<file path="config.mk">
export PLATFORM = ihp-sg13g2
export DESIGN_NAME = dmem_access_ctrl
export DESIGN_NICKNAME = d
export VERILOG_FILES = /design/src/rtl/dmem_access_ctrl_pkg.sv /design/src/rtl/dmem_load_format.sv /design/src/rtl/dmem_access_ctrl.sv
export SDC_FILE = /design/constraint.sdc
export NUM_CORES = 1
export LEC_CHECK = 0
export ABC_AREA = 1
export BUFFER_PORTS_ARGS = -buffer_cell sg13g2_buf_2
export CAP_MARGIN = 20
export CORE_MARGIN = 20
export CORE_UTILIZATION = 47
export CTS_CLUSTER_DIAMETER = 80
export DETAILED_ROUTE_END_ITERATION = 8
export HOLD_SLACK_MARGIN = 0.08
export MAX_ROUTING_LAYER = Metal4
export PLACE_DENSITY = 0.81
export SLEW_MARGIN = 20
export SYNTH_ARGS = -nofsm -noshare
export SYNTH_HDL_FRONTEND = slang
export SYNTH_SLANG_ARGS = --single-unit
</file>
<file path="constraint.sdc">
create_clock -name clk -period 3.1 [get_ports clk]
set_input_delay 0.155 -clock clk [delete_from_list [all_inputs] [get_ports clk]]
set_output_delay 0.155 -clock clk [all_outputs]
set_load 0.02 [all_outputs]
</file>
<file path="src/rtl/dmem_access_ctrl_pkg.sv">
// Shared types and helpers for the data-memory access controller.
//   size_e  : access size codes (byte / half / word / reserved)
//   state_e : controller FSM states
//   cmd_t   : one requester's command as presented on its port group
//   lat_t   : the part of the winning command kept for the response phase
//   out_t   : every registered output of the controller, reset as a unit
package dmem_access_ctrl_pkg;

  localparam logic [31:0] DMEM_BASE_DEF  = 32'h0010_0000;
  localparam int          DMEM_BYTES_DEF = 65536;
  localparam int          MEM_AW         = 16;

  typedef enum logic [1:0] {
    SZ_BYTE = 2'd0,
    SZ_HALF = 2'd1,
    SZ_WORD = 2'd2,
    SZ_RSVD = 2'd3
  } size_e;

  typedef enum logic [1:0] {ST_IDLE, ST_ISSUE, ST_WAIT, ST_RESP} state_e;

  typedef struct packed {
    logic        we;
    size_e       size;
    logic        uns;
    logic [31:0] addr;
    logic [31:0] wdata;
  } cmd_t;

  typedef struct packed {
    logic       dbg;    // winner: 0 = core, 1 = debug loader
    logic       we;
    size_e      size;
    logic       uns;
    logic [1:0] lo;     // byte offset within the word
    logic       fault;
  } lat_t;

  typedef struct packed {
    logic              core_ready;
    logic              core_rvalid;
    logic              core_fault;
    logic [31:0]       core_rdata;
    logic              dbg_ready;
    logic              dbg_rvalid;
    logic              dbg_fault;
    logic [31:0]       dbg_rdata;
    logic              mem_en;
    logic              mem_we;
    logic [3:0]        mem_be;
    logic [MEM_AW-1:0] mem_addr;
    logic [31:0]       mem_wdata;
  } out_t;

  function automatic logic [3:0] lane_be(size_e sz, logic [1:0] lo);
    case (sz)
      SZ_BYTE: return 4'b0001 << lo;
      SZ_HALF: return 4'b0011 << lo;
      default: return 4'b1111;
    endcase
  endfunction

  // Store data is replicated across lanes so mem_be alone picks the target.
  function automatic logic [31:0] lane_wdata(size_e sz, logic [31:0] d);
    case (sz)
      SZ_BYTE: return {4{d[7:0]}};
      SZ_HALF: return {2{d[15:0]}};
      default: return d;
    endcase
  endfunction

endpackage

</file>
<file path="src/rtl/dmem_load_format.sv">
// Load data formatter (combinational).
//   word_i : raw 32-bit word read from memory
//   lo_i   : byte offset of the access within the word
//   size_i : access size
//   uns_i  : 1 = zero-extend, 0 = sign-extend
//   data_o : right-aligned, extended load result
module dmem_load_format
  import dmem_access_ctrl_pkg::*;
(
  input  logic [31:0] word_i,
  input  logic [1:0]  lo_i,
  input  size_e       size_i,
  input  logic        uns_i,
  output logic [31:0] data_o
);

  logic [31:0] sh;

  always_comb begin
    sh = word_i >> {lo_i, 3'b000};
    case (size_i)
      SZ_BYTE: data_o = {{24{~uns_i & sh[7]}},  sh[7:0]};
      SZ_HALF: data_o = {{16{~uns_i & sh[15]}}, sh[15:0]};
      default: data_o = word_i;
    endcase
  end

endmodule

</file>
<file path="src/rtl/dmem_access_ctrl.sv">
// Data-memory access controller: arbitrates the core LSU and the debug
// loader round-robin onto a single-ported data memory, one transaction at
// a time (IDLE -> ISSUE -> WAIT -> RESP, faults skip WAIT).
//   clk, rst                 : clock, synchronous active-high reset
//   core_* / dbg_*  (in)     : req, we, size, uns, addr, wdata
//   core_* / dbg_*  (out)    : ready pulse, rvalid pulse, rdata, fault
//   mem_en/we/be/addr/wdata  : memory command, one cycle in ISSUE
//   mem_rdata                : read word, valid the cycle after mem_en
module dmem_access_ctrl
  import dmem_access_ctrl_pkg::*;
#(
  parameter logic [31:0] BASE_ADDR = DMEM_BASE_DEF,
  parameter int          MEM_BYTES = DMEM_BYTES_DEF
) (
  input  logic              clk,
  input  logic              rst,
  input  logic              core_req,
  input  logic              core_we,
  input  logic [1:0]        core_size,
  input  logic              core_uns,
  input  logic [31:0]       core_addr,
  input  logic [31:0]       core_wdata,
  output logic              core_ready,
  output logic              core_rvalid,
  output logic [31:0]       core_rdata,
  output logic              core_fault,
  input  logic              dbg_req,
  input  logic              dbg_we,
  input  logic [1:0]        dbg_size,
  input  logic              dbg_uns,
  input  logic [31:0]       dbg_addr,
  input  logic [31:0]       dbg_wdata,
  output logic              dbg_ready,
  output logic              dbg_rvalid,
  output logic [31:0]       dbg_rdata,
  output logic              dbg_fault,
  output logic              mem_en,
  output logic              mem_we,
  output logic [3:0]        mem_be,
  output logic [MEM_AW-1:0] mem_addr,
  output logic [31:0]       mem_wdata,
  input  logic [31:0]       mem_rdata
);

  localparam logic [31:0] MEM_LIMIT = 32'(MEM_BYTES);

  state_e      state_q, state_d;
  lat_t        lat_q, lat_d;
  out_t        out_q, out_d;
  logic        last_dbg_q;   // 1 = debug granted last; reset value favours core
  cmd_t        core_cmd, dbg_cmd, sel_cmd;
  logic        sel_dbg, grant, sel_fault, resp;
  logic [31:0] offset, load_data;

  dmem_load_format u_fmt (
    .word_i (mem_rdata),
    .lo_i   (lat_q.lo),
    .size_i (lat_q.size),
    .uns_i  (lat_q.uns),
    .data_o (load_data)
  );

  always_comb begin
    core_cmd = '{we: core_we, size: size_e'(core_size), uns: core_uns,
                 addr: core_addr, wdata: core_wdata};
    dbg_cmd  = '{we: dbg_we, size: size_e'(dbg_size), uns: dbg_uns,
                 addr: dbg_addr, wdata: dbg_wdata};
    // Debug wins only when alone, or when both ask and core went last.
    sel_dbg  = dbg_req & (~core_req | ~last_dbg_q);
    sel_cmd  = sel_dbg ? dbg_cmd : core_cmd;
    grant    = (state_q == ST_IDLE) & (core_req | dbg_req);
    // Unsigned compare also catches addresses below the base (wraps high).
    offset   = sel_cmd.addr - BASE_ADDR;
    sel_fault = (offset >= MEM_LIMIT)
              | (sel_cmd.size == SZ_RSVD)
              | ((sel_cmd.size == SZ_HALF) & sel_cmd.addr[0])
              | ((sel_cmd.size == SZ_WORD) & (|sel_cmd.addr[1:0]));

    lat_d = '{dbg: sel_dbg, we: sel_cmd.we, size: sel_cmd.size, uns: sel_cmd.uns,
              lo: sel_cmd.addr[1:0], fault: sel_fault};

    state_d = state_q;
    case (state_q)
      ST_IDLE:  if (grant) state_d = ST_ISSUE;
      ST_ISSUE: state_d = lat_q.fault ? ST_RESP : ST_WAIT;
      ST_WAIT:  state_d = ST_RESP;
      default:  state_d = ST_IDLE;
    endcase

    // Outputs are registered, so each is computed one state early:
    // ISSUE outputs on the IDLE grant, RESP outputs on the way into RESP.
    resp  = (state_q == ST_WAIT) | ((state_q == ST_ISSUE) & lat_q.fault);
    out_d = '0;
    out_d.core_ready = grant & ~sel_dbg;
    out_d.dbg_ready  = grant &  sel_dbg;
    out_d.mem_en     = grant & ~sel_fault;
    if (out_d.mem_en) begin
      out_d.mem_we    = sel_cmd.we;
      out_d.mem_be    = lane_be(sel_cmd.size, sel_cmd.addr[1:0]);
      out_d.mem_addr  = {offset[MEM_AW-1:2], 2'b00};
      out_d.mem_wdata = sel_cmd.we ? lane_wdata(sel_cmd.size, sel_cmd.wdata) : '0;
    end
    if (resp) begin
      if (lat_q.dbg) begin
        out_d.dbg_rvalid = 1'b1;
        out_d.dbg_fault  = lat_q.fault;
        out_d.dbg_rdata  = (lat_q.fault | lat_q.we) ? '0 : load_data;
      end else begin
        out_d.core_rvalid = 1'b1;
        out_d.core_fault  = lat_q.fault;
        out_d.core_rdata  = (lat_q.fault | lat_q.we) ? '0 : load_data;
      end
    end
  end

  always_ff @(posedge clk) begin
    if (rst) begin
      state_q    <= ST_IDLE;
      lat_q      <= '0;
      out_q      <= '0;
      last_dbg_q <= 1'b1;
    end else begin
      state_q <= state_d;
      out_q   <= out_d;
      if (grant) begin
        lat_q      <= lat_d;
        last_dbg_q <= sel_dbg;
      end
    end
  end

  assign core_ready  = out_q.core_ready;
  assign core_rvalid = out_q.core_rvalid;
  assign core_fault  = out_q.core_fault;
  assign core_rdata  = out_q.core_rdata;
  assign dbg_ready   = out_q.dbg_ready;
  assign dbg_rvalid  = out_q.dbg_rvalid;
  assign dbg_fault   = out_q.dbg_fault;
  assign dbg_rdata   = out_q.dbg_rdata;
  assign mem_en      = out_q.mem_en;
  assign mem_we      = out_q.mem_we;
  assign mem_be      = out_q.mem_be;
  assign mem_addr    = out_q.mem_addr;
  assign mem_wdata   = out_q.mem_wdata;

endmodule

</file>
==> impl_summary.log, run 1 <==
INFO  metric metal2Wirelength = 18000 µm
INFO  metric rows = 42
INFO  metric critPathMaxFanout = 8
INFO  metric highest_metal_layer_with_signal_wires = Metal4
INFO  metric final-setup-viol-count = 0
INFO  metric cts_repair_resize_count = 0
INFO  metric worst-setup-path-type = in -> reg
INFO  metric start_util = 0.484
INFO  metric clock_path_buffers = 3
INFO  metric cts-buffers-inserted = 49
INFO  metric floorplan.core_area = 25800 µm²
INFO  metric grt_first_pass_wirelength = 50400 µm
INFO  metric min_period = 2.62 ns
INFO  metric design_power_total = 0.00515 W
INFO  metric syn-instance-count = 765
INFO  metric synth_cell_type_count = 32
INFO  metric synth.top_cells.by_area = sg13g2_dfrbpq_1 52%, sg13g2_nand2_1 8.4%, sg13g2_nor2_1 5.6%
INFO  metric start_kind = input pin
INFO  metric clock_tree.htree_level_count = 5
INFO  metric avgViaCountPerCell = 5.02
INFO  metric syn_area_per_cell = 16.4 µm²
INFO  metric global_route.overflow_total = 0
INFO  metric synth.top_cells.by_count = 144 x sg13g2_nand2_1, 133 x sg13g2_dfrbpq_1, 97 x sg13g2_nor2_1, 53 x sg13g2_a21oi_1, 43 x sg13g2_nand3_1
INFO  metric cts_sinks = 133
INFO  metric clk_root_buffer_cell = sg13g2_buf_8
INFO  metric vdd.ir_drop.worst = 10.8 mV
INFO  metric postSynthRegisterBits = 133
INFO  metric yosys_warnings = 1
INFO  metric grt_start_max_net_pins = 17
INFO  metric worst_margin_slew = 0.399 ns
INFO  metric placedCellCount = 1205
INFO  metric layout_stage_area_growth_over_the_synthesis_result = 46.1%
INFO  metric min-delay-path-class = in -> reg
INFO  metric leak_pwr = 623 nW
INFO  metric setup_tns = 0 ns
INFO  metric final-hold-violation-count = 0
INFO  metric critical_path_capture_point_type = flip-flop
INFO  metric stdcell_count = 1318
INFO  metric clk_pin_slew = 0.02 ns
INFO  metric synth_sequential_area_ratio = 0.521
INFO  metric drt-wirelength-per-cell = 25.8 µm
INFO  metric synth_flop_cell = sg13g2_dfrbpq_1
INFO  metric timing.hold.ws = 0.0992 ns
INFO  metric metal4_wl_post_dr = 713 µm
INFO  metric routed_wl = 34100 µm
INFO  metric synth.cell_area = 12500 µm²
INFO  metric dieHeight = 203 µm
INFO  metric max-cap-violations = 0
INFO  metric slew_viol_final = 0
INFO  metric fanout_violations = 1
INFO  metric dr_wl_metal3 = 15400 µm
INFO  metric final_worst_clock_skew = 0.0147 ns
INFO  metric dieArea = 41300 µm²
INFO  metric post-dp-hpwl = 25800 µm
INFO  metric antennaDiodeCount = 0
INFO  metric failed_checks = fanout limit
INFO  metric f_max = 381 MHz
INFO  metric number_of_well_taps = 0
INFO  metric synth_area_leader_cell = sg13g2_dfrbpq_1
INFO  metric num-nets-final = 1487
INFO  metric place.port_buffers = 293
INFO  metric dr.first_iter.drc_count = 298
INFO  metric cp_data_required_time = 3.35 ns
INFO  metric arrival_time_of_data_at_the_critical_path_endpoint = 2.87 ns
INFO  metric remaining_design_rule_violation_count = 0
INFO  metric vias = 6611
INFO  metric timing.slew.headroom = 0.841
INFO  metric yosys.cell_count.top_type = sg13g2_nand2_1
INFO  metric drt_first_pass_iters = 4
INFO  metric ant_nets = 0
INFO  metric power.density_cell_area = 282 nW/µm²
INFO  metric finalWeightedCongestion = 0.805
INFO  metric clk_latency = 0.37 ns
INFO  metric via_count_of_the_first_global_routing_pass = 6913
INFO  metric tritoncts = built
INFO  metric floorplan.die.width = 203 µm
INFO  metric number_of_antenna_violations_at_the_first_check_in_global_routing = 0
INFO  metric run_status = finished with violations
INFO  metric setup_repair_after_global_routing_missed_its_margin = no
INFO  metric layout-drive-gt1-share = 0.326
INFO  metric design.portCount = 296
INFO  metric timing.final.crit_share = 0.846
INFO  metric gr-usage-all-layers = 0.151
INFO  metric synth_top_area_frac = 0.521
-- what timing repair did --
item / in CTS / in global routing
setup buffers: 0 / 0
setup endpoints to repair: 0 / 0
endpoints found under the hold margin: 52 / 1
hold buffers: 58 / 1
-- power breakdown --
part / total, W / internal [W] / switching (W)
Sequential: 0.00239 / 0.00238 / 0.0000115
Clock: 0.00217 / 0.00153 / 0.000635
Combinational: 0.000600 / 0.000240 / 0.000359
Total: 0.00515 / 0.00415 / 0.00101
-- layout by cell type (no fill, tap or decap), drive strengths merged --
| master | netlist | final |
|---|---|---|
| tielo | 1 | 2 |
| o21ai | 37 | 37 |
| nor2 | 106 | 106 |
| dlygate4sd3 | 0 | 59 |
| nand2b | 26 | 26 |
| and2 | 1 | 1 |
| nor3 | 46 | 46 |
| nand3 | 43 | 43 |
| a21o | 7 | 7 |
| inv | 47 | 52 |
| mux2 | 8 | 8 |
| buf | 53 | 409 |
| a221oi | 1 | 1 |
| a21oi | 70 | 70 |
| nand2 | 160 | 160 |
| a22oi | 7 | 7 |
| or2 | 1 | 1 |
| nor2b | 17 | 17 |
| tiehi | 1 | 133 |
| dfrbpq | 133 | 133 |
-- final timing paths --
path | startpoint | end | slack [ns] | depth (start not counted)
worst max-delay path | core_req | mem_addr[8] | 0.48 | 16
worst min-delay path | dbg_wdata[20] | mem_wdata[20] | 0.1 | 5
worst max register to register | last_dbg_q | mem_addr[8] | 0.54 | 14
worst min register to register | lat_q[7] | core_rvalid | 0.29 | 1
-- layer usage --
metal / GRT usage / vias up
Metal3: 0.179 / 142
Metal2: 0.266 / 2921
Metal5: - / -
Metal4: 0.00106 / 0
Metal1: - / 3548
-- layout make-up --
cell class | instances | area (µm²)
fill | 1180 | 7550
sequential | 133 | 6520
multi-input combinational | 530 | 4870
timing repair buffer | 419 | 4110
clock buffer | 49 | 1500
tie | 135 | 980
inverter | 47 | 279
clock inverter | 5 | 27.2
-- metrics by stage --
stage	setup WS (ns)	area, µm²	util
final	0.478	18300	0.708
after global routing	0.323	18300	0.708
after CTS	0.527	18300	0.707
after detailed placement	0.883	15800	0.611
after global placement	1.04	15800	0.611
after floorplan	1.89	13500	-
-- registers in the layout, summed over array words and instances, names as in the netlist --
signal,count
core_rdata,32
dbg_rdata,32
mem_wdata,32
mem_addr,14
lat_q,8
mem_be,4
state_q,2
core_fault,1
core_ready,1
core_rvalid,1
dbg_fault,1
dbg_ready,1
dbg_rvalid,1
last_dbg_q,1
mem_en,1
mem_we,1
-- critical path: stages --
cell and delay, ns:
sg13g2_dlygate4sd3_1 0.36, sg13g2_buf_2 0.10, sg13g2_nand2_2 0.10, sg13g2_nand2_2 0.08
sg13g2_buf_1 0.22, sg13g2_buf_1 0.20, sg13g2_nand2b_1 0.11, sg13g2_nand2_2 0.06
sg13g2_nand2_1 0.05, sg13g2_nand2_1 0.04, sg13g2_nor2b_2 0.11, sg13g2_nand3_1 0.33
sg13g2_buf_2 0.25, sg13g2_buf_1 0.21, sg13g2_a21oi_2 0.10, sg13g2_dlygate4sd3_1 0.38
-- cell families after synthesis --
logic type / count (synthesis) / share of synthesized area
other: 2 / 0.00116
muxes: 8 / 0.0128
buffers and inverters: 100 / 0.0893
DFF: 133 / 0.521
AOI/OAI and AO/OA: 122 / 0.0993
and+or+nand+nor: 400 / 0.277
Power figures use the tool's default switching activity.
==> run 2: changes to the inputs <==
--- a/config.mk
+++ b/config.mk
@@ -9,12 +9,12 @@
 export BUFFER_PORTS_ARGS = -buffer_cell sg13g2_buf_2
 export CAP_MARGIN = 20
 export CORE_MARGIN = 20
-export CORE_UTILIZATION = 47
+export CORE_UTILIZATION = 46
 export CTS_CLUSTER_DIAMETER = 80
 export DETAILED_ROUTE_END_ITERATION = 8
 export HOLD_SLACK_MARGIN = 0.08
 export MAX_ROUTING_LAYER = Metal4
-export PLACE_DENSITY = 0.81
+export PLACE_DENSITY = 0.83
 export SLEW_MARGIN = 20
 export SYNTH_ARGS = -nofsm -noshare
 export SYNTH_HDL_FRONTEND = slang
==> constraint.sdc (replaced) <==
create_clock -name clk -period 2.1 [get_ports clk]
set_input_delay 0.105 -clock clk [delete_from_list [all_inputs] [get_ports clk]]
set_output_delay 0.105 -clock clk [all_outputs]
set_load 0.02 [all_outputs]
==> run 2 against run 1 <==
- the run still ends with fanout limit unresolved
- clock-buffer cell count is the same
- non-clock buffer count grew 42
- cell count grew 3.2%
- utilization grew 1.6 points
- wire length grew 10%
- critical endpoint is now mem_addr[3]
- largest power group unchanged
- highest routed layer unchanged
==> impl_summary.log, run 2 (same netlist as run 1, synthesis figures left out) <==
INFO  metric run_status = finished with violations
INFO  metric failed_checks = fanout limit
INFO  metric worst-setup-path-type = reg -> reg
INFO  metric avgViaCountPerCell = 5.29 (+5.6%)
INFO  metric drt-wirelength-per-cell = 27.6 µm (+6.9%)
INFO  metric origin_of_the_worst_min_delay_path = dbg_addr[0]
INFO  metric min_period = 1.92 ns
INFO  metric final_cell_mix = 299 x sg13g2_buf_2, 144 x sg13g2_nand2_1, 133 x sg13g2_dfrbpq_1, 133 x sg13g2_tiehi, 97 x sg13g2_nor2_1
INFO  metric timing.slew.headroom = 0.879 (+0.0376)
INFO  metric critical_path_capture_point_type = flip-flop
INFO  metric worst_margin_slew = 0.304 ns (-0.0944 ns)
INFO  metric setup_repair_after_global_routing_missed_its_margin = no
INFO  metric layout_stage_area_growth_over_the_synthesis_result = 51.2%
INFO  metric grt_first_pass_wirelength = 54800 µm (+8.6%)
INFO  metric finalWeightedCongestion = 0.808 (+0.29%)
INFO  metric num-nets-final = 1529 (+2.8%)
INFO  metric final-setup-viol-count = 0 (unchanged)
INFO  metric cpMaxStageDelayCell = sg13g2_dlygate4sd3_1
INFO  metric buffers_plus_inverters_on_the_worst_setup_path = 4 (-3)
INFO  metric min-delay-path-class = in -> reg
INFO  metric leak_pwr = 626 nW (+0.47%)
INFO  metric start_util = 0.479 (-0.00565)
INFO  metric timing.final.crit_share = 0.913
INFO  metric timing.critical_path.cells = nand2_2 -> nand2_2 -> buf_2 -> nand2_2 -> nand2_2 -> nand2_2 -> nand2_2 -> nand2_2 -> nor2b_2 -> nand3_1 -> buf_2 -> buf_1 -> a21oi_2 -> dlygate4sd3_1
INFO  metric dr.first_iter.drc_count = 367 (+23%)
INFO  metric global_route.overflow_total = 0 (unchanged)
INFO  metric placedCellCount = 1212 (+0.58%)
INFO  metric number_of_antenna_violations_at_the_first_check_in_global_routing = 0 (unchanged)
INFO  metric clock_path_buffers = 3 (unchanged)
INFO  metric crit_start = last_dbg_q
INFO  metric dieHeight = 205 µm (+0.87%)
INFO  metric f_max = 522 MHz
INFO  metric routed_wl = 37600 µm (+10%)
INFO  metric number_of_well_taps = 0 (unchanged)
INFO  metric clock_tree.htree_level_count = 5 (unchanged)
INFO  metric max-cap-violations = 0 (unchanged)
INFO  metric via_count_of_the_first_global_routing_pass = 7262 (+5.0%)
INFO  metric cp_data_required_time = 2.35 ns (-1.00 ns)
INFO  metric final_core_utilization = 0.724 (+0.0162)
INFO  metric power.density_cell_area = 409 nW/µm² (+45%)
INFO  metric timing.critical_path.mode_cell = sg13g2_nand2_2
INFO  metric filler_cell_count = 1103 (-6.5%)
INFO  metric ant_nets = 0 (unchanged)
INFO  metric critPathMaxFanout = 8 (unchanged)
INFO  metric post-dp-hpwl = 26100 µm (+1.3%)
INFO  metric final_worst_clock_skew = 0.0196 ns (+0.00496 ns)
INFO  metric stdcell_count = 1360 (+3.2%)
INFO  metric design.portCount = 296 (unchanged)
INFO  metric dieArea = 42000 µm² (+1.7%)
INFO  metric layout-drive-gt1-share = 0.321 (-0.00566)
INFO  metric clk_pin_slew = 0.03 ns (about the same)
INFO  metric grt_start_max_net_pins = 17 (unchanged)
INFO  metric clk_latency = 0.38 ns (about the same)
INFO  metric cts_sinks = 133 (unchanged)
INFO  metric vdd.ir_drop.worst = 5.47 mV (-49%)
INFO  metric drt_first_pass_iters = 5 (+1)
INFO  metric remaining_design_rule_violation_count = 0 (unchanged)
INFO  metric gr-usage-all-layers = 0.162 (+0.0108)
INFO  metric clk_root_buffer_cell = sg13g2_buf_8
INFO  metric cts_setup_buffers = 0 (unchanged)
INFO  metric critical-path-max-stage-delay = 0.37 ns (about the same)
INFO  metric slew_viol_final = 0 (unchanged)
INFO  metric final-hold-violation-count = 0 (unchanged)
INFO  metric floorplan.die.width = 205 µm (+0.87%)
INFO  metric cts-buffers-inserted = 49 (unchanged)
INFO  metric vias = 7201 (+8.9%)
INFO  metric tritoncts = built
INFO  metric arrival_time_of_data_at_the_critical_path_endpoint = 2.17 ns (-0.70 ns)
INFO  metric start_kind = flip-flop
INFO  metric crit_family = buffers and inverters
INFO  metric fanout_violations = 1 (unchanged)
INFO  metric rows = 42 (unchanged)
INFO  metric r2r-start = last_dbg_q
INFO  metric final_common_cell = sg13g2_buf_2
INFO  metric floorplan.core_area = 26100 µm² (+1.2%)
INFO  metric place.port_buffers = 293 (unchanged)
INFO  metric antennaDiodeCount = 0 (unchanged)
INFO  metric setup_tns = 0 ns (unchanged)
==> run 2: cell count changes in the layout (fill, tap and decap cells not counted), sizes merged <==
cell         previous run  this run
buf                   409       416
dlygate4sd3            59        94
==> run 2: area by class of cell <==
class	instances	area (µm²)	area share
Clock buffer	49	1500	0.0795
Inverter	47	279	0.0148
Multi-Input combinational cell	530	4870	0.257
Sequential cell	133	6520	0.344
Clock inverter	5	27.2	0.00144
Timing Repair Buffer	461	4750	0.251
Tie cell	135	980	0.0518
==> run 2: worst min-delay path: stages <==
cell and delay (ns):
sg13g2_buf_2 0.06, sg13g2_inv_1 0.03, sg13g2_nand3_1 0.05, sg13g2_nand2_2 0.08
sg13g2_a21oi_1 0.08
==> run 2: path summary, 6_finish.rpt <==
check / end / slack, ns / depth (start not counted)
worst min-delay path: lat_q[1] / 0.1 / 5
worst max register to register: mem_addr[3] / 0.18 / 14
worst max-delay path: mem_addr[3] / 0.18 / 14
worst min register to register: core_rvalid / 0.31 / 1
==> run 2: timing repair <==
| item | CTS | global route |
|---|---|---|
| resized for setup | 0 | 5 |
| hold buffers | 94 | 0 |
| hold endpoints to repair | 92 | 0 |
| endpoints found under the setup margin | 0 | 5 |
==> run 2: layer usage <==
metal | wire (µm) | vias to the layer above | share of wire | track usage
Metal1 | - | 3631 | - | -
Metal2 | 19700 | 3324 | 0.52 | 0.297
Metal5 | 0 | - | 0 | -
Metal4 | 1340 | 0 | 0.036 | 0.00137
Metal3 | 16500 | 246 | 0.44 | 0.182
==> run 2: through the flow <==
stage / hold WS, ns / instance area, µm² / total power [W] / worst slack (ns)
floorplan: 0.216 / 13500 / 0.00411 / 0.890
global placement: 0.285 / 15800 / 0.00434 / 0.418
detailed placement: 0.287 / 15800 / 0.00436 / 0.337
CTS: 0.0810 / 18900 / 0.00768 / 0.0861
global route: 0.0804 / 18900 / 0.00798 / 0.0305
finish: 0.0960 / 18900 / 0.00774 / 0.183
==> run 2: power breakdown <==
part           switching, W  total [W]  internal [W]
Sequential        0.0000193    0.00353       0.00351
Combinational      0.000564   0.000991      0.000427
Clock              0.000956    0.00322       0.00226
==> run 3: changes to the inputs <==
--- a/config.mk
+++ b/config.mk
@@ -15,6 +15,7 @@
 export HOLD_SLACK_MARGIN = 0.08
 export MAX_ROUTING_LAYER = Metal4
 export PLACE_DENSITY = 0.83
+export REMOVE_ABC_BUFFERS = 1
 export SLEW_MARGIN = 20
 export SYNTH_ARGS = -nofsm -noshare
 export SYNTH_HDL_FRONTEND = slang
==> run 3 against run 2 <==
- the run still ends with fanout limit unresolved
- clock skew shrank 0.012 ns
- non-clock buffer count grew 13
- hold slack gained 0.0076 ns
- via count grew 8.1%
- setup slack lost 0.17 ns
- maximum frequency shrank 8.0%
- utilization grew 0.73 points
==> impl_summary.log, run 3 (same netlist as run 1, synthesis figures left out) <==
INFO  metric min-delay-path-class = in -> reg
INFO  metric clk_root_buffer_cell = sg13g2_buf_8
INFO  metric min_period = 2.08 ns (+0.167 ns)
INFO  metric final_worst_clock_skew = 0.00774 ns (-0.0119 ns)
INFO  metric global_route.overflow_total = 0 (unchanged)
INFO  metric cts-buffers-inserted = 49 (unchanged)
INFO  metric start_util = 0.479 (unchanged)
INFO  metric avgViaCountPerCell = 5.67 (+7.1%)
INFO  metric f_max = 480 MHz (-8.0%)
INFO  metric antennaDiodeCount = 0 (unchanged)
INFO  metric slew_viol_final = 0 (unchanged)
INFO  metric arrival_time_of_data_at_the_critical_path_endpoint = 2.33 ns (+0.16 ns)
INFO  metric floorplan.die.width = 205 µm (unchanged)
INFO  metric number_of_antenna_violations_at_the_first_check_in_global_routing = 0 (unchanged)
INFO  metric num-nets-final = 1542 (+0.85%)
INFO  metric filler_cell_count = 1041 (-5.6%)
INFO  metric worst_margin_slew = 0.497 ns (+0.192 ns)
INFO  metric ant_nets = 0 (unchanged)
INFO  metric clk_latency = 0.37 ns (about the same)
INFO  metric cpMaxStageDelayCell = sg13g2_o21ai_1
INFO  metric fanout_violations = 1 (unchanged)
INFO  metric setup_repair_after_global_routing_missed_its_margin = yes
INFO  metric start_kind = input pin
INFO  metric clock_path_buffers = 3 (unchanged)
INFO  metric dieArea = 42000 µm² (unchanged)
INFO  metric grt_start_max_net_pins = 17 (unchanged)
INFO  metric clock_tree.htree_level_count = 5 (unchanged)
INFO  metric final_common_cell = sg13g2_buf_2
INFO  metric final_cell_mix = 305 x sg13g2_buf_2, 144 x sg13g2_nand2_1, 133 x sg13g2_dfrbpq_1, 133 x sg13g2_tiehi, 101 x sg13g2_dlygate4sd3_1
INFO  metric layout_stage_area_growth_over_the_synthesis_result = 52.7%
INFO  metric cp_data_required_time = 2.35 ns (about the same)
INFO  metric leak_pwr = 627 nW (+0.16%)
INFO  metric final-setup-viol-count = 0 (unchanged)
INFO  metric run_status = finished with violations
INFO  metric final-hold-violation-count = 0 (unchanged)
INFO  metric failed_checks = fanout limit
INFO  metric place.port_buffers = 293 (unchanged)
INFO  metric stdcell_count = 1373 (+0.96%)
INFO  metric cts_sinks = 133 (unchanged)
INFO  metric tritoncts = built
INFO  metric dieHeight = 205 µm (unchanged)
INFO  metric placedCellCount = 1212 (unchanged)
INFO  metric layout-drive-gt1-share = 0.324 (+0.00352)
INFO  metric critPathMaxFanout = 7 (-1)
INFO  metric number_of_well_taps = 0 (unchanged)
INFO  metric timing.final.crit_share = 0.992 (+0.0797)
INFO  metric critical-path-max-stage-delay = 0.43 ns (+0.06 ns)
INFO  metric drt-wirelength-per-cell = 31.0 µm (+12%)
INFO  metric multi_input_area = 4870 µm² (unchanged)
INFO  metric buffers_plus_inverters_on_the_worst_setup_path = 7 (+3)
INFO  metric seqCellArea = 6520 µm² (unchanged)
INFO  metric design_power_total = 0.00778 W (+0.52%)
INFO  metric vdd.ir_drop.worst = 14.7 mV (+170%)
INFO  metric gr-usage-all-layers = 0.175 (+0.0132)
INFO  metric via_count_of_the_first_global_routing_pass = 7558 (+4.1%)
INFO  metric max-cap-violations = 0 (unchanged)
INFO  metric timing.critical_path.cells = dlygate4sd3_1 -> buf_2 -> nand2_2 -> nand2_2 -> buf_4 -> buf_2 -> buf_1 -> o21ai_1 -> buf_1 -> nor3_2 -> dlygate4sd3_1
INFO  metric worst-setup-path-type = in -> reg
INFO  metric vias = 7787 (+8.1%)
INFO  metric floorplan.core_area = 26100 µm² (unchanged)
INFO  metric design.portCount = 296 (unchanged)
INFO  metric grt_first_pass_wirelength = 59000 µm (+7.7%)
INFO  metric post-dp-hpwl = 26500 µm (+1.5%)
INFO  metric clk_pin_slew = 0.03 ns (about the same)
INFO  metric dpl-instance-area = 15800 µm² (about the same)
INFO  metric finalWeightedCongestion = 0.827 (+2.4%)
INFO  metric remaining_design_rule_violation_count = 0 (unchanged)
INFO  metric rows = 42 (unchanged)
INFO  metric power.density_cell_area = 407 nW/µm² (-0.48%)
INFO  metric dr.first_iter.drc_count = 830 (+130%)
INFO  metric crit_family = buffers and inverters
INFO  metric critical_path_capture_point_type = flip-flop
INFO  metric finalInstanceArea = 19100 µm² (+1.0%)
INFO  metric routed_wl = 42600 µm (+13%)
INFO  metric timing.slew.headroom = 0.802 (-0.0768)
INFO  metric drt_first_pass_iters = 5 (unchanged)
## run 3: cell types whose count changed in the layout (fill, tap and decap cells not counted)
cell and delta:
sg13g2_buf_2 +6, sg13g2_dlygate4sd3_1 +7, sg13g2_buf_1 -3, sg13g2_buf_4 +3
## run 3: timing repair
action | in CTS | in global routing
setup buffers | 0 | 6
setup endpoints to repair | 0 | 22
hold endpoints to repair | 97 | 0
gates resized for setup | 0 | 16
hold buffers | 101 | 0
## run 3: per-stage QoR
step	setup WS [ns]	TNS, ns	hold slack (ns)	util
after floorplan	-1.55	-77.90	0.158	-
after global placement	0.464	0	0.283	0.606
after detailed placement	0.416	0	0.289	0.606
after CTS	0.00660	0	0.0802	0.728
after global routing	-0.0831	-0.369	0.0995	0.731
final	0.0160	0	0.104	0.731
## run 3: layer usage
layer   global-route usage  vias to the layer above  wire length [µm]
Metal5                   -                        -                 0
Metal4             0.00674                        0              3690
Metal3               0.191                      569             18100
Metal2               0.323                     3554             20800
Metal1                   -                     3664                 -
## run 3: area by class of cell
cell class | count | area share
repair buffers | 474 | 0.258
tie cells | 135 | 0.0513
clock inverters | 5 | 0.00142
multi-input cells | 530 | 0.255
clock buffers | 49 | 0.0787
flip-flops and latches | 133 | 0.341
inverters | 47 | 0.0146
## run 3: final timing paths
check,start,end,slack [ns],cells past startpoint
worst max-delay path,core_req,mem_wdata[17],0.02,11
worst min-delay path,dbg_addr[1],lat_q[2],0.10,5
worst max register to register,last_dbg_q,mem_wdata[17],0.02,13
worst min register to register,lat_q[7],core_rvalid,0.30,1
## run 3: power breakdown
part / total (W) / internal, W / switching (W)
Clock: 0.00322 / 0.00226 / 0.000962
Combinational: 0.00102 / 0.000429 / 0.000595
Sequential: 0.00353 / 0.00351 / 0.0000204
Total: 0.00778 / 0.00620 / 0.00158
## run 3: worst register-to-register path, stage delays in order (launching register included)
cell and delay, ns:
sg13g2_dfrbpq_1 0.19, sg13g2_nand2_2 0.10, sg13g2_nand2_2 0.09, sg13g2_buf_4 0.15, sg13g2_nand2b_1 0.12, sg13g2_nand2_1 0.07
sg13g2_nand2_1 0.08, sg13g2_nand2_1 0.06, sg13g2_nor2b_2 0.13, sg13g2_nand3_1 0.18, sg13g2_buf_4 0.16, sg13g2_buf_2 0.14
sg13g2_nor3_2 0.09, sg13g2_dlygate4sd3_1 0.40
